$ cat src/rtl/alu_pipe_pkg.sv
// -----------------------------------------------------------------------------
// alu_pkg : shared types for the handshaked ALU (alu_pipe) and its sequential
//           multiplier (alu_mul_seq).
//   arith_cmd_t : arithmetic-mode operation codes (mode = 1)
//   logic_cmd_t : logic-mode operation codes (mode = 0)
//   state_t     : pipeline control state {S_IDLE, S_MUL}
//   flags_t     : registered status flags carried with each result
//   ovf()       : two's-complement overflow from operand/result sign bits
// -----------------------------------------------------------------------------
package alu_pkg;

  typedef enum logic [3:0] {
    A_ADD     = 4'd0,
    A_SUB     = 4'd1,
    A_ADD_CIN = 4'd2,
    A_SUB_CIN = 4'd3,
    A_INC     = 4'd4,
    A_DEC     = 4'd5,
    A_CMP     = 4'd6,
    A_MUL     = 4'd7
  } arith_cmd_t;

  typedef enum logic [3:0] {
    L_AND  = 4'd0,
    L_NAND = 4'd1,
    L_OR   = 4'd2,
    L_NOR  = 4'd3,
    L_XOR  = 4'd4,
    L_XNOR = 4'd5,
    L_NOT  = 4'd6,
    L_SHR1 = 4'd7,
    L_SHL1 = 4'd8,
    L_ROL  = 4'd9,
    L_ROR  = 4'd10
  } logic_cmd_t;

  typedef enum logic {
    S_IDLE = 1'b0,
    S_MUL  = 1'b1
  } state_t;

  typedef struct packed {
    logic cout;
    logic oflow;
    logic zero;
    logic g;
    logic l;
    logic e;
    logic err;
  } flags_t;

  localparam flags_t FLAGS_CLR = flags_t'(7'b0000000);

  // Overflow of a +/- b given the three sign bits. A subtract is an add of ~b,
  // so the operand signs must differ for a subtract to be able to overflow.
  function automatic logic ovf(input logic a_m, input logic b_m,
                               input logic r_m, input logic is_sub);
    ovf = is_sub ? ((a_m != b_m) && (r_m != a_m))
                 : ((a_m == b_m) && (r_m != a_m));
  endfunction

endpackage

$ cat src/rtl/alu_pipe_mul_seq.sv
// -----------------------------------------------------------------------------
// alu_mul_seq : registered MUL_LAT-cycle unsigned multiplier.
//   clk, rst   : clock, asynchronous active-high reset (discards any product)
//   cen        : clock enable, freezes all state when low
//   start      : capture opa/opb and begin a multiply
//   opa, opb   : WIDTH-bit unsigned operands
//   done       : product valid; held until the next enabled edge
//   prod       : 2*WIDTH-bit product
// done is high during the MUL_LAT-th enabled cycle after start, so a consumer
// loading prod on that edge sees its result MUL_LAT edges after start.
// -----------------------------------------------------------------------------
module alu_mul_seq #(
  parameter int WIDTH   = 8,
  parameter int MUL_LAT = 3
) (
  input  logic               clk,
  input  logic               rst,
  input  logic               cen,
  input  logic               start,
  input  logic [WIDTH-1:0]   opa,
  input  logic [WIDTH-1:0]   opb,
  output logic               done,
  output logic [2*WIDTH-1:0] prod
);

  localparam int CNT_W = $clog2(MUL_LAT);

  logic [WIDTH-1:0]   r_a;
  logic [WIDTH-1:0]   r_b;
  logic [CNT_W-1:0]   r_cnt;
  logic               r_busy;
  logic               r_done;
  logic [2*WIDTH-1:0] r_prod;

  // Operand capture, latency countdown and product register.
  always_ff @(posedge clk or posedge rst) begin
    if (rst) begin
      r_a    <= {WIDTH{1'b0}};
      r_b    <= {WIDTH{1'b0}};
      r_cnt  <= {CNT_W{1'b0}};
      r_busy <= 1'b0;
      r_done <= 1'b0;
      r_prod <= {(2*WIDTH){1'b0}};
    end else if (cen) begin
      if (start) begin
        r_a    <= opa;
        r_b    <= opb;
        r_cnt  <= CNT_W'(MUL_LAT - 1);
        r_busy <= 1'b1;
        r_done <= 1'b0;
      end else if (r_busy) begin
        r_cnt <= r_cnt - CNT_W'(1);
        if (r_cnt == CNT_W'(1)) begin
          r_prod <= {{WIDTH{1'b0}}, r_a} * {{WIDTH{1'b0}}, r_b};
          r_done <= 1'b1;
          r_busy <= 1'b0;
        end
      end else begin
        r_done <= 1'b0;
      end
    end
  end

  assign done = r_done;
  assign prod = r_prod;

endmodule

$ cat src/rtl/alu_pipe.sv
// -----------------------------------------------------------------------------
// alu_pipe : handshaked, parametrised ALU with registered result and flags.
//   clk, rst            : clock, asynchronous active-high reset
//   cen                 : clock enable; low freezes state, no accept or take
//   in_valid / in_ready : request handshake (mode, cmd, opa, opb, cin)
//   out_valid/out_ready : result handshake (res, cout, oflow, zero, g, l, e, err)
// Non-MUL ops load the result registers on the accept edge (1-cycle latency,
// 1 op/cycle when the consumer keeps out_ready high).
// Optional feature macro: ALU_PIPE_MUL_EN adds the MUL_LAT-cycle multiply
// (arith cmd 7) through alu_mul_seq; without it cmd 7 reports err.
// -----------------------------------------------------------------------------
module alu_pipe
  import alu_pkg::*;
#(
  parameter int WIDTH   = 8,
  parameter int MUL_LAT = 3
) (
  input  logic               clk,
  input  logic               rst,
  input  logic               cen,
  input  logic               in_valid,
  output logic               in_ready,
  input  logic               mode,
  input  logic [3:0]         cmd,
  input  logic [WIDTH-1:0]   opa,
  input  logic [WIDTH-1:0]   opb,
  input  logic               cin,
  output logic               out_valid,
  input  logic               out_ready,
  output logic [2*WIDTH-1:0] res,
  output logic               cout,
  output logic               oflow,
  output logic               zero,
  output logic               g,
  output logic               l,
  output logic               e,
  output logic               err
);

  localparam int SH_W = $clog2(WIDTH);
  localparam logic [WIDTH-1:0] ONE = {{(WIDTH-1){1'b0}}, 1'b1};

  state_t             r_state;
  state_t             w_state_nxt;
  logic               r_out_valid;
  logic [2*WIDTH-1:0] r_res;
  flags_t             r_flags;

  logic               w_accept;
  logic               w_take;
  logic               w_is_mul;
  logic               w_mul_done;
  logic [2*WIDTH-1:0] w_mul_p;
  flags_t             w_mul_flags;

  logic               w_inc_dec;
  logic [WIDTH-1:0]   w_b_op;
  logic               w_c_in;
  logic [WIDTH:0]     w_sum;
  logic [WIDTH:0]     w_dif;
  logic [2*WIDTH-1:0] w_rol2;
  logic [2*WIDTH-1:0] w_ror2;
  logic               w_rot_err;
  logic [WIDTH-1:0]   w_res_n;
  flags_t             w_flags_n;

  assign w_accept = cen && in_valid && in_ready;
  assign w_take   = cen && r_out_valid && out_ready;

`ifdef ALU_PIPE_MUL_EN
  assign w_is_mul = mode && (cmd == A_MUL);

  alu_mul_seq #(
    .WIDTH   (WIDTH),
    .MUL_LAT (MUL_LAT)
  ) u_mul (
    .clk   (clk),
    .rst   (rst),
    .cen   (cen),
    .start (w_accept && w_is_mul),
    .opa   (opa),
    .opb   (opb),
    .done  (w_mul_done),
    .prod  (w_mul_p)
  );
`else
  assign w_is_mul   = 1'b0;
  assign w_mul_done = 1'b0;
  assign w_mul_p    = {(2*WIDTH){1'b0}};
`endif

  // INC/DEC reuse the add/sub datapath with b = 1; only the *_CIN ops see cin.
  assign w_inc_dec = (cmd == A_INC) || (cmd == A_DEC);
  assign w_b_op    = w_inc_dec ? ONE : opb;
  assign w_c_in    = ((cmd == A_ADD_CIN) || (cmd == A_SUB_CIN)) ? cin : 1'b0;
  assign w_sum     = {1'b0, opa} + {1'b0, w_b_op} + {{WIDTH{1'b0}}, w_c_in};
  // Bit WIDTH of the widened difference is the borrow.
  assign w_dif     = {1'b0, opa} - {1'b0, w_b_op} - {{WIDTH{1'b0}}, w_c_in};

  // Rotating a doubled copy leaves the rotated word in one half.
  assign w_rol2    = {opa, opa} << opb[SH_W-1:0];
  assign w_ror2    = {opa, opa} >> opb[SH_W-1:0];
  assign w_rot_err = |opb[WIDTH-1:SH_W];

  // Single-cycle result and flags for the operation presented at the input.
  always_comb begin
    w_res_n   = {WIDTH{1'b0}};
    w_flags_n = FLAGS_CLR;
    if (mode) begin
      case (cmd)
        A_ADD, A_ADD_CIN, A_INC: begin
          w_res_n         = w_sum[WIDTH-1:0];
          w_flags_n.cout  = w_sum[WIDTH];
          w_flags_n.oflow = ovf(opa[WIDTH-1], w_b_op[WIDTH-1], w_sum[WIDTH-1], 1'b0);
        end
        A_SUB, A_SUB_CIN, A_DEC: begin
          w_res_n         = w_dif[WIDTH-1:0];
          w_flags_n.cout  = w_dif[WIDTH];
          w_flags_n.oflow = ovf(opa[WIDTH-1], w_b_op[WIDTH-1], w_dif[WIDTH-1], 1'b1);
        end
        A_CMP: begin
          w_flags_n.g = (opa > opb);
          w_flags_n.l = (opa < opb);
          w_flags_n.e = (opa == opb);
        end
        default: w_flags_n.err = 1'b1;
      endcase
    end else begin
      case (cmd)
        L_AND:  w_res_n = opa & opb;
        L_NAND: w_res_n = ~(opa & opb);
        L_OR:   w_res_n = opa | opb;
        L_NOR:  w_res_n = ~(opa | opb);
        L_XOR:  w_res_n = opa ^ opb;
        L_XNOR: w_res_n = ~(opa ^ opb);
        L_NOT:  w_res_n = ~opa;
        L_SHR1: w_res_n = opa >> 1;
        L_SHL1: w_res_n = opa << 1;
        L_ROL: begin
          if (w_rot_err) w_flags_n.err = 1'b1;
          else           w_res_n = w_rol2[2*WIDTH-1:WIDTH];
        end
        L_ROR: begin
          if (w_rot_err) w_flags_n.err = 1'b1;
          else           w_res_n = w_ror2[WIDTH-1:0];
        end
        default: w_flags_n.err = 1'b1;
      endcase
    end
    w_flags_n.zero = (w_res_n == {WIDTH{1'b0}}) && !w_flags_n.err;

    w_mul_flags      = FLAGS_CLR;
    w_mul_flags.zero = (w_mul_p == {(2*WIDTH){1'b0}});
  end

  // Control state register.
  always_ff @(posedge clk or posedge rst) begin
    if (rst)      r_state <= S_IDLE;
    else if (cen) r_state <= w_state_nxt;
  end

  // Next state: a multiply accept enters S_MUL until its product is loaded.
  always_comb begin
    w_state_nxt = r_state;
    case (r_state)
      S_IDLE: begin
        if (w_accept && w_is_mul) w_state_nxt = S_MUL;
        else                      w_state_nxt = S_IDLE;
      end
      S_MUL: begin
        if (w_mul_done) w_state_nxt = S_IDLE;
        else            w_state_nxt = S_MUL;
      end
      default: w_state_nxt = S_IDLE;
    endcase
  end

  // Input readiness: free output, or one being taken this cycle.
  always_comb begin
    in_ready = 1'b0;
    case (r_state)
      S_IDLE:  in_ready = !r_out_valid || out_ready;
      S_MUL:   in_ready = 1'b0;
      default: in_ready = 1'b0;
    endcase
  end

  // Result/flag registers: new completion wins over a take, else hold.
  always_ff @(posedge clk or posedge rst) begin
    if (rst) begin
      r_out_valid <= 1'b0;
      r_res       <= {(2*WIDTH){1'b0}};
      r_flags     <= FLAGS_CLR;
    end else if (cen) begin
      if (w_accept && !w_is_mul) begin
        r_out_valid <= 1'b1;
        r_res       <= {{WIDTH{1'b0}}, w_res_n};
        r_flags     <= w_flags_n;
      end else if (w_mul_done) begin
        r_out_valid <= 1'b1;
        r_res       <= w_mul_p;
        r_flags     <= w_mul_flags;
      end else if (w_take) begin
        r_out_valid <= 1'b0;
      end
    end
  end

  assign out_valid = r_out_valid;
  assign res       = r_res;
  assign cout      = r_flags.cout;
  assign oflow     = r_flags.oflow;
  assign zero      = r_flags.zero;
  assign g         = r_flags.g;
  assign l         = r_flags.l;
  assign e         = r_flags.e;
  assign err       = r_flags.err;

endmodule

$ cat config.mk
export PLATFORM = ihp-sg13g2
export DESIGN_NAME = alu_pipe
export DESIGN_NICKNAME = d
export VERILOG_FILES = /design/src/rtl/alu_pipe_pkg.sv /design/src/rtl/alu_pipe_mul_seq.sv /design/src/rtl/alu_pipe.sv
export SDC_FILE = /design/constraint.sdc
export NUM_CORES = 1
export LEC_CHECK = 0
export BUFFER_PORTS_ARGS = -buffer_cell sg13g2_buf_4
export CAP_MARGIN = 25
export CORE_ASPECT_RATIO = 0.5
export CORE_MARGIN = 20
export CORE_UTILIZATION = 30
export CTS_CLUSTER_SIZE = 5
export DETAILED_ROUTE_END_ITERATION = 8
export PLACE_DENSITY = 0.53
export SLEW_MARGIN = 20
export SYNTH_ARGS = -nofsm -noshare
export SYNTH_HDL_FRONTEND = slang
export SYNTH_SLANG_ARGS = --single-unit
$ cat constraint.sdc
create_clock -name clk -period 2.2 [get_ports clk]
set_clock_uncertainty 0.2 [all_clocks]
set_input_delay 0.22 -clock clk [delete_from_list [all_inputs] [get_ports clk]]
set_output_delay 0.22 -clock clk [all_outputs]
set_load 0.05 [all_outputs]
## Word level (Yosys, flattened, before mapping)

Index checks and enable logic that the tools add are counted.

| word-level totals | value |
|---|---|
| flip-flop bits (word level) | 25 |
| output and inout port bits | 25 |
| input port bits | 27 |
| logic and storage cells | 85 |

| cells by class | value |
|---|---|
| $lt $le $gt $ge | 2 |
| equality and inequality tests | 15 |
| add/subtract/negate cells | 4 |
| shifts and indexed selects | 2 |
| reductions and logical operators | 23 |
| multiplexer cells | 21 |
| bitwise logic cells | 8 |

Operator list:

| operator | count |
|---|---|
| 8-bit one-hot mux with 11 select lines | 1 |
| 8-bit 2-to-1 mux | 4 |
| 8-bit NOT | 4 |
| 4-bit by 3-bit == test with 1-bit output, second input constant | 4 |
| 16-bit 2-to-1 mux | 1 |
| 8-bit one-hot mux with 2 select lines | 1 |
| 16-bit by 3-bit << shifter with 16-bit output | 1 |
| 16-bit by 3-bit >> shifter with 8-bit output | 1 |
| 4-bit == test, second input constant | 3 |
| 8-bit by 8-bit adder with 9-bit output | 1 |
| 9-bit by 1-bit adder with 9-bit output | 1 |
| 9-bit OR reduction | 1 |
| 8-bit by 8-bit subtractor with 9-bit output | 1 |
| 9-bit by 1-bit subtractor with 9-bit output | 1 |
| 8-bit bitwise AND | 1 |
| 4-bit by 2-bit == test with 1-bit output, second input constant | 2 |
| 8-bit == test | 1 |
| 8-bit greater-than comparator | 1 |
| 8-bit zero test | 1 |
| 8-bit < comparator | 1 |
| 8-bit OR | 1 |
| 8-bit XOR | 1 |
| 1-bit logical AND | 7 |
| 7-bit 2-to-1 mux | 1 |
| 18 further kinds | 33 |

## Longest topological paths before layout

Gate-level depths: netlist of the first run.

| logic depth | value |
|---|---|
| depth after elaboration | 10 |
| depth in mapped cells | 14 |
| depth with buffers taken out | 11 |

## Least setup slack after synthesis of the first run

OpenSTA, ideal clock, no wires.

| timing path | value |
|---|---|
| path kind | in2reg |
| start point | input port opb[0] |
| end point | register r_res[6], in the netlist res[6] |
| library setup time | 0.123 ns |
| slack | 0.065 ns |
| arrival time | 1.811 ns |
| stages on the path | 13 |
| cell sequence | buf_4 > nor2_2 > or4_1 > buf_1 > and4_2 > nor3_2 > a221oi_1 > nor3_2 > a22oi_1 > or4_1 > mux2_1 > o21ai_1 > mux2_1 |

| between the ends | value |
|---|---|
| longest elaborated chain between the ends | 6 |
| elaborated cells on any way between the ends | 13 |
| those cells by class | add/sub (4); shift (2); mux (7) |

Ends and longest elaborated chain:

| element | line | source |
|---|---|---|
| start: declaration | alu_pipe.sv:26 | `input logic [WIDTH-1:0] opb,` |
| 8-bit 2-to-1 mux | alu_pipe.sv:94 | `assign w_b_op = w_inc_dec ? ONE : opb;` |
| 8-bit by 8-bit subtractor with 9-bit output or 8-bit by 8-bit adder with 9-bit output (tied branches) | alu_pipe.sv:98, alu_pipe.sv:96 |  |
| 9-bit by 1-bit subtractor with 9-bit output or 9-bit by 1-bit adder with 9-bit output (tied branches) | alu_pipe.sv:98, alu_pipe.sv:96 |  |
| 8-bit one-hot mux with 2 select lines | alu_pipe.sv:110 | `case (cmd)` |
| 8-bit 2-to-1 mux (*) | alu_pipe.sv:109 | `if (mode) begin` |
| 16-bit 2-to-1 mux (*) | alu_pipe.sv:195 | `if (w_accept && !w_is_mul) begin` |
| end signal: assignment | alu_pipe.sv:192 | `r_res <= {(2*WIDTH){1'b0}};` |
| end signal: assignment | alu_pipe.sv:197 | `r_res <= {{WIDTH{1'b0}}, w_res_n};` |
| end signal: assignment | alu_pipe.sv:201 | `r_res <= w_mul_p;` |
| end: declaration | alu_pipe.sv:46 | `logic [2*WIDTH-1:0] r_res;` |

Every way passes the cells marked *; elsewhere a longest branch is shown, timed or not. The select of a mux whose other input is x is not followed.
A chain may end at the register's enable or synchronous reset.

## Worst setup path after layout of the first run

| timing path | value |
|---|---|
| start point | input port opa[0] |
| end point | register r_flags, in the netlist oflow |

| between the ends | value |
|---|---|
| longest elaborated chain between the ends | 7 |
| elaborated cells on any way between the ends | 11 |
| those cells by class | add/sub (4); eq/ne (2); mux (3); reduce/logical (2) |

Ends and longest elaborated chain:

| element | line | source |
|---|---|---|
| start: declaration | alu_pipe.sv:25 | `input logic [WIDTH-1:0] opa,` |
| 8-bit by 8-bit subtractor with 9-bit output or 8-bit by 8-bit adder with 9-bit output (tied branches) | alu_pipe.sv:98, alu_pipe.sv:96 |  |
| 9-bit by 1-bit subtractor with 9-bit output or 9-bit by 1-bit adder with 9-bit output (tied branches) | alu_pipe.sv:98, alu_pipe.sv:96 |  |
| 1-bit != test (on tied branches) | n/a |  |
| 1-bit logical AND (on tied branches) | alu_pipe_pkg.sv:58, alu_pipe_pkg.sv:59 |  |
| 2-bit one-hot mux with 2 select lines (*) | alu_pipe.sv:110 |  |
| 2-bit 2-to-1 mux (*) | alu_pipe.sv:109 |  |
| 7-bit 2-to-1 mux (*) | alu_pipe.sv:195 |  |
| end signal: assignment | alu_pipe.sv:198 | `r_flags <= w_flags_n;` |
| end signal: assignment | alu_pipe.sv:202 | `r_flags <= w_mul_flags;` |
| end: declaration | alu_pipe.sv:47 | `flags_t r_flags;` |

Marks and branches as above.

==> impl_metrics.csv, run 1 <==
group,metric,value,unit
status,outcome,"finished, violations left",
status,violated_checks,"setup timing",
floorplan,start_util,31.5,%
floorplan,fp.dieH,151,um
critical_path,crit_fanout,6,
floorplan,tapCellCount,0,
sta,worst_slew_pin_tran,367,ps
floorplan,die_w,262,um
yosys,synth_seq_cells,16,
critical_path,criticalPathCategory,"in -> reg",
sta,fanout_violations,0,
sta,final.hold.worst_slack,82.2,ps
clock_tree,clkLatencyLatePin,140,ps
placement,cell_area_reported_after_detailed_placement,8980,sq um
routing,vias_per_cell,6.35,
power_and_ir_drop,power-per-cell-area,162,nW/um^2
routing,average_wire_per_cell_in_the_routed_design,27.0,um
clock_tree,hold_buffers,0,
clock_tree,cts_num_sinks,16,
power_and_ir_drop,total_switching_power,0.570,mW
power_and_ir_drop,clkPwrFrac,15.7,%
global_route,grt_max_degree,9,
power_and_ir_drop,p_comb_share,54.1,%
finish,most-common-layout-cells,"172 x sg13g2_buf_1, 92 x sg13g2_o21ai_1, 59 x sg13g2_nor2_1",
routing,vias,5414,
critical_path,crit_path_start_kind,"input port",
finish,instances_no_fill,852,
yosys,synth_area,7380,sq um
clock_tree,cts_made_buffers,5,
routing,routedLengthmetal2,11000,um
routing,wl_metal4,820,um
yosys,synth_cell_type_count,37,
placement,hpwl,19400,um
floorplan,coreArea,23400,sq um
finish,drive_above_1_share,13.7,%
yosys,count_of_warnings_emitted_by_yosys,1,
yosys,synth_seq_area_share,10.6,%
floorplan,num_rows,28,
power_and_ir_drop,switching_share,36.9,%
sta,number_of_hold_slack_violations_in_the_final_timing_report,0,
routing,first_iter_violations,343,
finish,final_design_area_no_fill,9510,sq um
routing,drt-total-wl,23000,um
power_and_ir_drop,peakVddDrop,0.00334,V
power_and_ir_drop,intPower,0.972,mW
flow_run,timing.max_cap.violations,0,
finish,layout.nets,881,
routing,drc,0,
min_path,min-delay-path-class,"reg -> reg",
power_and_ir_drop,share_seq_of_total_power,30.2,%
floorplan,fp.dieArea,39500,sq um
sta,tcrit_tclk_final,101,%
global_route,gr-usage-all-layers,7.48,%
finish,insertedDiodeCount,0,
global_route,grt_overflow,0,
critical_path,worst-endpoint-arrival,2030,ps
sta,grt_setup_unrepaired,"true",
power_and_ir_drop,static_leakage_power,902,nW
global_route,grt_pass1_vias,5470,
sta,finalWorstSetupSlack,-11.2,ps
placement,final_weighted_congestion_in_routability_driven_placement,0.539,
routing,metal3_wirelength,11200,um
clock_tree,tritoncts,"done",
clock_tree,cts_htree_levels,2,
clock_tree,ctsRootBufferMaster,"sg13g2_buf_8",
placement,placement.setup.worst_slack,-173,ps
global_route,first_pass_grt_wire_length,35100,um
yosys,syn_inst,657,
sta,fin_crit,2210,ps
sta,slew_violations,0,
sta,slew_headroom,85.4,%
routing,antenna_violating_nets_post_route,0,
sta,fmax,452,MHz
routing,drt_pre_antenna_iters,4,
finish,finalCoreUtilization,40.6,%
placement,io_buffer_count,43,
clock_tree,clk_pin_slew_worst_paths,20,ps
critical_path,endpoint_kind,"flop",
clock_tree,clock_tree.buffer_depth,2,
yosys,synthesis.area_per_instance,11.2,sq um
finish,layout.cells.most_common,"sg13g2_buf_1",
critical_path,data_required_critical_path,2020,ps
floorplan,io_pins,52,
sta,setup_viol_count_final,1,
finish,area_overhead_vs_synth,28.9,%
placement,dp.cells,830,
global_route,antenna_violations_before_repair,0,
## critical path, stage by stage
cell	delay, ps
sg13g2_buf_16	60
sg13g2_nor2b_2	70
sg13g2_a22oi_1	180
sg13g2_buf_2	140
sg13g2_buf_2	70
sg13g2_a221oi_1	80
sg13g2_nand2b_1	130
sg13g2_nor4_2	160
sg13g2_buf_4	150
sg13g2_nor3_2	70
sg13g2_buf_2	110
sg13g2_buf_8	80
sg13g2_o21ai_1	110
sg13g2_a21oi_1	100
sg13g2_or3_1	160
sg13g2_a21oi_1	70
sg13g2_a21o_1	80
## cells in the mapped netlist, drive strengths merged
cell type	instances	area, sq um
nand3b	2	25.4
mux2	23	417
nand3	24	218
and4	3	45.4
tielo	1	7.26
or4	6	87.1
nor4	13	163
or3	4	50.8
a21o	14	178
a22oi	22	239
nor3	28	269
dfrbpq	16	784
nor2b	16	152
and3	5	63.5
or2	6	54.4
a21oi	58	526
nor2	62	454
inv	28	154
and2	11	99.8
a221oi	21	305
xnor2	20	290
buf	76	619
nand4	11	120
nand2b	20	181
nand2	59	432
mux4	16	610
o21ai	92	835
## worst paths after layout
kind | depth (start not counted) | start | endpoint | slack, ps
worst min-delay path | 2 | res[5] | res[5] | 80
max in group asynchronous | 3 | rst | oflow | 1420
min in group asynchronous | 2 | rst | res[2] | 110
worst max register to register | 7 | out_valid | zero | 750
worst min register to register | 2 | res[5] | res[5] | 80
worst max-delay path | 17 | opa[0] | oflow | -10
## metal layers
layer	vias up	part of all wire (%)	GRT usage [%]
Metal1	2772	-	-
Metal4	0	3.6	0.149
Metal5	-	0	0
Metal2	2504	48	17.3
Metal3	138	49	13.0
## what timing repair did
item | in CTS | in global routing
setup buffers | 1 | 18
gates resized for setup | 2 | 37
gates cloned | 0 | 0
endpoints found under the setup margin | 3 | 7
pin swaps | 1 | 31
## cells by family (layout without fill, tap and decap cells)
logic type / after synthesis / count (layout) / share of synthesized area [%]
and+or+nand+nor: 270 / 270 / 32.7
DFF: 16 / 16 / 10.6
AOI/OAI and AO/OA: 207 / 207 / 28.2
other: 1 / 8 / 0.0984
muxes: 39 / 39 / 13.9
xor gates and xnor gates: 20 / 20 / 3.93
buffers and inverters: 104 / 292 / 10.5
## area by class of cell
cell class                      count  area, sq um
Fill cell                        1603        13900
Multi-Input combinational cell    536         5910
Timing Repair Buffer              259         2490
Sequential cell                    16          784
Inverter                           28          156
Clock buffer                        5          118
Tie cell                            8         58.1
## registers in the layout (all words and copies together), names as in the netlist
| register | cells |
|---|---|
| cout | 1 |
| e | 1 |
| err | 1 |
| g | 1 |
| l | 1 |
| oflow | 1 |
| out_valid | 1 |
| res | 8 |
| zero | 1 |
## power groups by stage
| stage | combinational, mW | sequential, mW | clock [mW] |
|---|---|---|---|
| final | 0.834 | 0.466 | 0.243 |
| after global routing | 0.898 | 0.470 | 0.259 |
| after CTS | 0.791 | 0.467 | 0.247 |
| after detailed placement | 0.786 | 0.469 | 0 |
| after global placement | 0.782 | 0.469 | 0 |
| after floorplan | 0.440 | 0.535 | 0 |
## through the flow
step                      setup TNS, ps  total power [mW]
final                             -11.2              1.54
after floorplan                       0             0.975
after global placement             -636              1.25
after global routing               -653              1.63
after CTS                             0              1.50
after detailed placement           -769              1.26
Note: power is estimated with default switching activity, not from simulation.
==> run 2, diff against run 1 <==
CELL_PAD_IN_SITES_DETAIL_PLACEMENT = 2   (was unset)
CELL_PAD_IN_SITES_GLOBAL_PLACEMENT = 2   (was unset)
PLACE_DENSITY = 0.78   (was 0.53)
==> run 2 against run 1 <==
The run still ends with setup timing unresolved. Die area unchanged. Cell count rose by 2.0%. Hold slack better by 6.1 ps. Non-clock buffer count grew 17. Via count rose by 9.9%. First-iteration DRC count increased by 45%. Routed wire length rose by 34%. Total power up 4.3%. Design area is 0.78% higher.
==> impl_metrics.csv, run 2 (same netlist as run 1, synthesis figures left out) <==
group,metric,value,unit
sta,fmax,422,MHz
routing,drc,0,
floorplan,coreArea,23400,sq um
routing,average_wire_per_cell_in_the_routed_design,35.5,um
critical_path,critPathTopFamily,"simple AND/OR/NAND/NOR gates",
critical_path,buffering_stage_count_on_the_worst_path_with_inverters_included,6,
power_and_ir_drop,power.total,1.61,mW
finish,insertedDiodeCount,0,
sta,number_of_hold_slack_violations_in_the_final_timing_report,0,
sta,final.hold.worst_slack,88.3,ps
critical_path,cpPeakStageDelay,240,ps
power_and_ir_drop,peakVddDrop,0.00377,V
flow_run,timing.max_cap.violations,0,
finish,layout.nets,898,
clock_tree,clk_pin_slew_worst_paths,20,ps
placement,cell_area_reported_after_detailed_placement,9110,sq um
global_route,gr-usage-all-layers,9.64,%
min_path,worst_hold_path.num_cells,3,
critical_path,criticalPathCategory,"in -> reg",
critical_path,path_depth,15,
critical_path,data_required_critical_path,2010,ps
critical_path,reg2reg_to,"g",
finish,final_design_area_no_fill,9590,sq um
power_and_ir_drop,power-per-cell-area,168,nW/um^2
clock_tree,ctsRootBufferMaster,"sg13g2_buf_8",
placement,io_buffer_count,43,
clock_tree,clkLatencyLatePin,140,ps
global_route,first_pass_grt_wire_length,44000,um
finish,largest_register_ffs,8,
floorplan,start_util,31.5,%
clock_tree,clock_tree.buffer_depth,2,
placement,final_weighted_congestion_in_routability_driven_placement,0.522,
min_path,min_to,"out_valid",
clock_tree,cts_num_sinks,16,
routing,drt-total-wl,30900,um
critical_path,crit_path_start_kind,"input port",
power_and_ir_drop,static_leakage_power,888,nW
floorplan,num_rows,28,
critical_path,timing.critical_path.cells,"buf_16, nand2b_1, buf_2, buf_1, buf_1, buf_1, nor2_2, buf_1, a22oi_1, o21ai_1, xnor2_1, o21ai_1, nor4_1, nand4_1, o21ai_1",
sta,setup_viol_count_final,7,
sta,grt_setup_unrepaired,"true",
routing,first_iter_violations,496,
global_route,grt_overflow,0,
sta,slew_violations,0,
status,violated_checks,"setup timing",
routing,drt_pre_antenna_iters,5,
sta,worst_slew_pin_tran,500,ps
floorplan,tapCellCount,0,
routing,antenna_violating_nets_post_route,0,
placement,hpwl,24300,um
min_path,hold_path_startpoint,"cen",
sta,tcrit_tclk_final,108,%
critical_path,endpoint_kind,"flop",
clock_tree,tritoncts,"done",
global_route,grt_max_degree,9,
routing,vias,5952,
clock_tree,cts_made_buffers,5,
floorplan,fp.dieArea,39500,sq um
critical_path,worst-endpoint-arrival,2180,ps
sta,slew_headroom,80.1,%
finish,most-common-layout-cells,"191 x sg13g2_buf_1, 92 x sg13g2_o21ai_1, 57 x sg13g2_nand2_1, 57 x sg13g2_nor2_1, 56 x sg13g2_a21oi_1",
critical_path,critical_path.slowest_cell,"sg13g2_nor4_1",
routing,vias_per_cell,6.85,
critical_path,crit_top_cell,"sg13g2_buf_1",
critical_path,r2r_start,"out_valid",
floorplan,io_pins,52,
global_route,grt_pass1_vias,5920,
sta,finalWorstSetupSlack,-171,ps
sta,setup_tns_final,-610,ps
clock_tree,cts_htree_levels,2,
critical_path,crit_fanout,5,
finish,drive_above_1_share,12.9,%
critical_path,reg2regPathDepth,7,
sta,fanout_violations,0,
floorplan,fp.dieH,151,um
finish,finalCoreUtilization,40.9,%
floorplan,die_w,262,um
finish,layout.cells.most_common,"sg13g2_buf_1",
sta,fin_crit,2370,ps
finish,area_overhead_vs_synth,29.9,%
min_path,min-delay-path-class,"in -> reg",
global_route,antenna_violations_before_repair,0,
clock_tree,hold_buffers,0,
critical_path,r2r_slack,660,ps
status,outcome,"finished, violations left",
## run 2: changes by cell type in the layout (fill, tap and decap cells not counted), sizes merged
| cell | delta |
|---|---|
| buf | +17 |
## run 2: worst max-delay path by stage
stage	slack [ps]	end	from
2_1_floorplan	70	res[6]	opb[0]
3_3_place_gp	-90	zero	cmd[2]
3_5_place_dp	-200	cout	cmd[1]
4_1_cts	-6	res[7]	cmd[2]
5_1_grt	-240	zero	cmd[3]
6_report	-170	zero	cmd[3]
## run 2: worst register-to-register path, stage by stage, from the launching register on
cell             delay (ps)
sg13g2_dfrbpq_1         180
sg13g2_nand2b_1          70
sg13g2_and3_1           150
sg13g2_buf_1            230
sg13g2_nand4_1          290
sg13g2_nand2b_1         140
sg13g2_a21oi_1           70
sg13g2_a21o_1            80
## run 2: repair_timing
item / in CTS / in global routing
gates resized for setup: 5 / 18
pin swaps: 8 / 24
setup endpoints to repair: 5 / 7
setup buffers: 9 / 24
## run 2: cell type report
class	instances	area, sq um
Tie cell	8	58.1
Sequential cell	16	784
Fill cell	1739	13800
Inverter	28	154
Multi-Input combinational cell	536	5900
Clock buffer	5	118
Timing Repair Buffer	276	2570
## run 2: through the flow
stage                     setup WS (ps)  instances
final                              -171        869
after global routing               -244        869
after CTS                         -6.49        852
after detailed placement           -198        838
after global placement            -92.3        838
after floorplan                    65.4        664
## run 2: power by group
group          internal, mW  switching, mW
Clock                 0.167         0.0757
Sequential            0.449         0.0172
Combinational         0.357          0.542
Total                 0.973          0.635
## run 2: metal layers
layer | share of wire (%) | wire length, um | vias to the layer above | GRT usage [%]
Metal5 | 0 | 0 | - | 0
Metal4 | 5.3 | 1650 | 0 | 0.402
Metal3 | 44 | 13700 | 261 | 15.4
Metal2 | 50 | 15500 | 2876 | 24.0
Metal1 | - | - | 2815 | -
==> run 3, diff against run 2 <==
RECOVER_POWER = 50   (was unset)
==> run 3 against run 2 <==
The flow still finishes with violations (setup timing). Sequential share of layout area is essentially flat. Total power shrank 0.70%. Fmax is essentially flat. First-iteration DRC count shrank 0.60%. Count of clock-buffer cells in the layout is the same. Design area shrank 0.38%. Combinational power shrank 1%. Routed wire length grew 0.11%. Clock power is essentially flat. Critical path type unchanged.
==> impl_metrics.csv, run 3 (same netlist as run 1, synthesis figures left out) <==
group,metric,value,unit
finish,filler_cell_count,1744,
power_and_ir_drop,peakVddDrop,0.00376,V
power_and_ir_drop,switching_share,39.6,%
finish,finalCoreUtilization,40.8,%
floorplan,fp.dieH,151,um
sta,final.hold.worst_slack,81.9,ps
floorplan,coreArea,23400,sq um
sta,fmax,422,MHz
critical_path,criticalPathCategory,"in -> reg",
placement,io_buffer_count,43,
routing,first_iter_violations,493,
finish,layout.cells.most_common,"sg13g2_buf_1",
clock_tree,cts_made_buffers,5,
routing,drc,0,
power_and_ir_drop,total_switching_power,0.632,mW
sta,setup_viol_count_final,6,
placement,hpwl,24300,um
flow_run,timing.max_cap.violations,0,
power_and_ir_drop,clkPwrFrac,15.2,%
sta,number_of_hold_slack_violations_in_the_final_timing_report,0,
sta,fin_crit,2370,ps
power_and_ir_drop,p_comb_share,55.6,%
sta,finalWorstSetupSlack,-170,ps
routing,drt-total-wl,30900,um
global_route,antenna_violations_before_repair,0,
clock_tree,cts_num_sinks,16,
global_route,first_pass_grt_wire_length,44000,um
power_and_ir_drop,power.total,1.60,mW
routing,average_wire_per_cell_in_the_routed_design,35.6,um
sta,slew_headroom,80.0,%
finish,seqCellArea,784,sq um
status,outcome,"finished, violations left",
sta,fanout_violations,0,
min_path,min-delay-path-class,"reg -> reg",
sta,worst_slew_pin_tran,502,ps
placement,cell_area_reported_after_detailed_placement,9110,sq um
power_and_ir_drop,power-per-cell-area,167,nW/um^2
floorplan,io_pins,52,
finish,final_design_area_no_fill,9550,sq um
critical_path,data_required_critical_path,2010,ps
critical_path,crit_fanout,5,
global_route,grt_pass1_vias,5920,
finish,area_overhead_vs_synth,29.4,%
clock_tree,clock_tree.buffer_depth,2,
floorplan,fp.dieArea,39500,sq um
power_and_ir_drop,share_seq_of_total_power,29.2,%
sta,grt_setup_unrepaired,"true",
routing,vias,5962,
sta,tcrit_tclk_final,108,%
floorplan,die_w,262,um
power_and_ir_drop,static_leakage_power,888,nW
finish,area_used_by_multi_input_combinational_logic,5900,sq um
critical_path,worst-endpoint-arrival,2180,ps
status,violated_checks,"setup timing",
finish,layout.nets,898,
routing,drt_pre_antenna_iters,4,
global_route,grt_max_degree,9,
clock_tree,clk_pin_slew_worst_paths,20,ps
finish,drive_above_1_share,12.2,%
global_route,grt_overflow,0,
sta,slew_violations,0,
critical_path,r2r_slack,660,ps
placement,final_weighted_congestion_in_routability_driven_placement,0.522,
clock_tree,cts_htree_levels,2,
critical_path,crit_path_start_kind,"input port",
global_route,gr-usage-all-layers,9.64,%
floorplan,start_util,31.5,%
power_and_ir_drop,intPower,0.965,mW
finish,insertedDiodeCount,0,
finish,largest_register_ffs,8,
floorplan,tapCellCount,0,
finish,most-common-layout-cells,"196 x sg13g2_buf_1, 92 x sg13g2_o21ai_1, 57 x sg13g2_nand2_1, 57 x sg13g2_nor2_1, 56 x sg13g2_a21oi_1",
clock_tree,clkLatencyLatePin,140,ps
critical_path,endpoint_kind,"flop",
floorplan,num_rows,28,
routing,antenna_violating_nets_post_route,0,
clock_tree,ctsRootBufferMaster,"sg13g2_buf_8",
clock_tree,tritoncts,"done",
routing,vias_per_cell,6.86,
run 3: per-layer routing:
layer	wire [um]	GRT usage, %	part of all wire (%)	up-vias
Metal5	61	0	0.20	-
Metal4	1750	0.402	5.7	6
Metal3	13700	15.4	44	266
Metal2	15400	24.0	50	2878
Metal1	-	-	-	2812
run 3: layout make-up:
cell class              count  share of cell area (%)
multi-input cells         536                    61.8
repair buffers            276                    26.6
flip-flops and latches     16                    8.21
inverters                  28                    1.62
clock buffers               5                    1.24
tie cells                   8                   0.608
run 3: critical path, cell delays in order:
cell and delay [ps]:
sg13g2_buf_16 60, sg13g2_nand2b_1 90, sg13g2_buf_2 100, sg13g2_buf_1 80
sg13g2_buf_1 70, sg13g2_buf_1 120, sg13g2_nor2_2 110, sg13g2_buf_1 140
sg13g2_a22oi_1 90, sg13g2_o21ai_1 200, sg13g2_xnor2_1 220, sg13g2_o21ai_1 150
sg13g2_nor4_1 250, sg13g2_nand4_1 180, sg13g2_o21ai_1 110
run 3: power by group through the flow:
stage          clock network [mW]  logic (mW)  registers [mW]
5_1_grt                     0.256       0.949           0.470
4_1_cts                     0.248       0.851           0.468
3_5_place_dp                    0       0.840           0.470
6_report                    0.243       0.888           0.466
3_3_place_gp                    0       0.798           0.470
2_1_floorplan                   0       0.440           0.535
run 3: worst paths after layout:
| path | from | end | depth (start not counted) |
|---|---|---|---|
| min in group asynchronous | rst | e | 2 |
| max | cmd[3] | zero | 15 |
| max in group asynchronous | rst | oflow | 3 |
| min reg2reg | res[4] | res[4] | 2 |
| min | res[4] | res[4] | 2 |
| max reg2reg | out_valid | g | 7 |
run 3: what timing repair did:
item	CTS	global route
pin swaps	8	24
gates resized for setup	5	18
hold buffers	0	0
setup endpoints to repair	5	7
gates cloned	0	0
setup buffers	9	24
run 3: stage by stage:
step                      instances  setup TNS, ps  worst slack, ps
after CTS                       852          -6.49            -6.49
final                           869           -550             -170
after global routing            869          -1190             -244
after detailed placement        838          -1020             -198
after global placement          838           -462            -92.3
after floorplan                 664              0             65.4
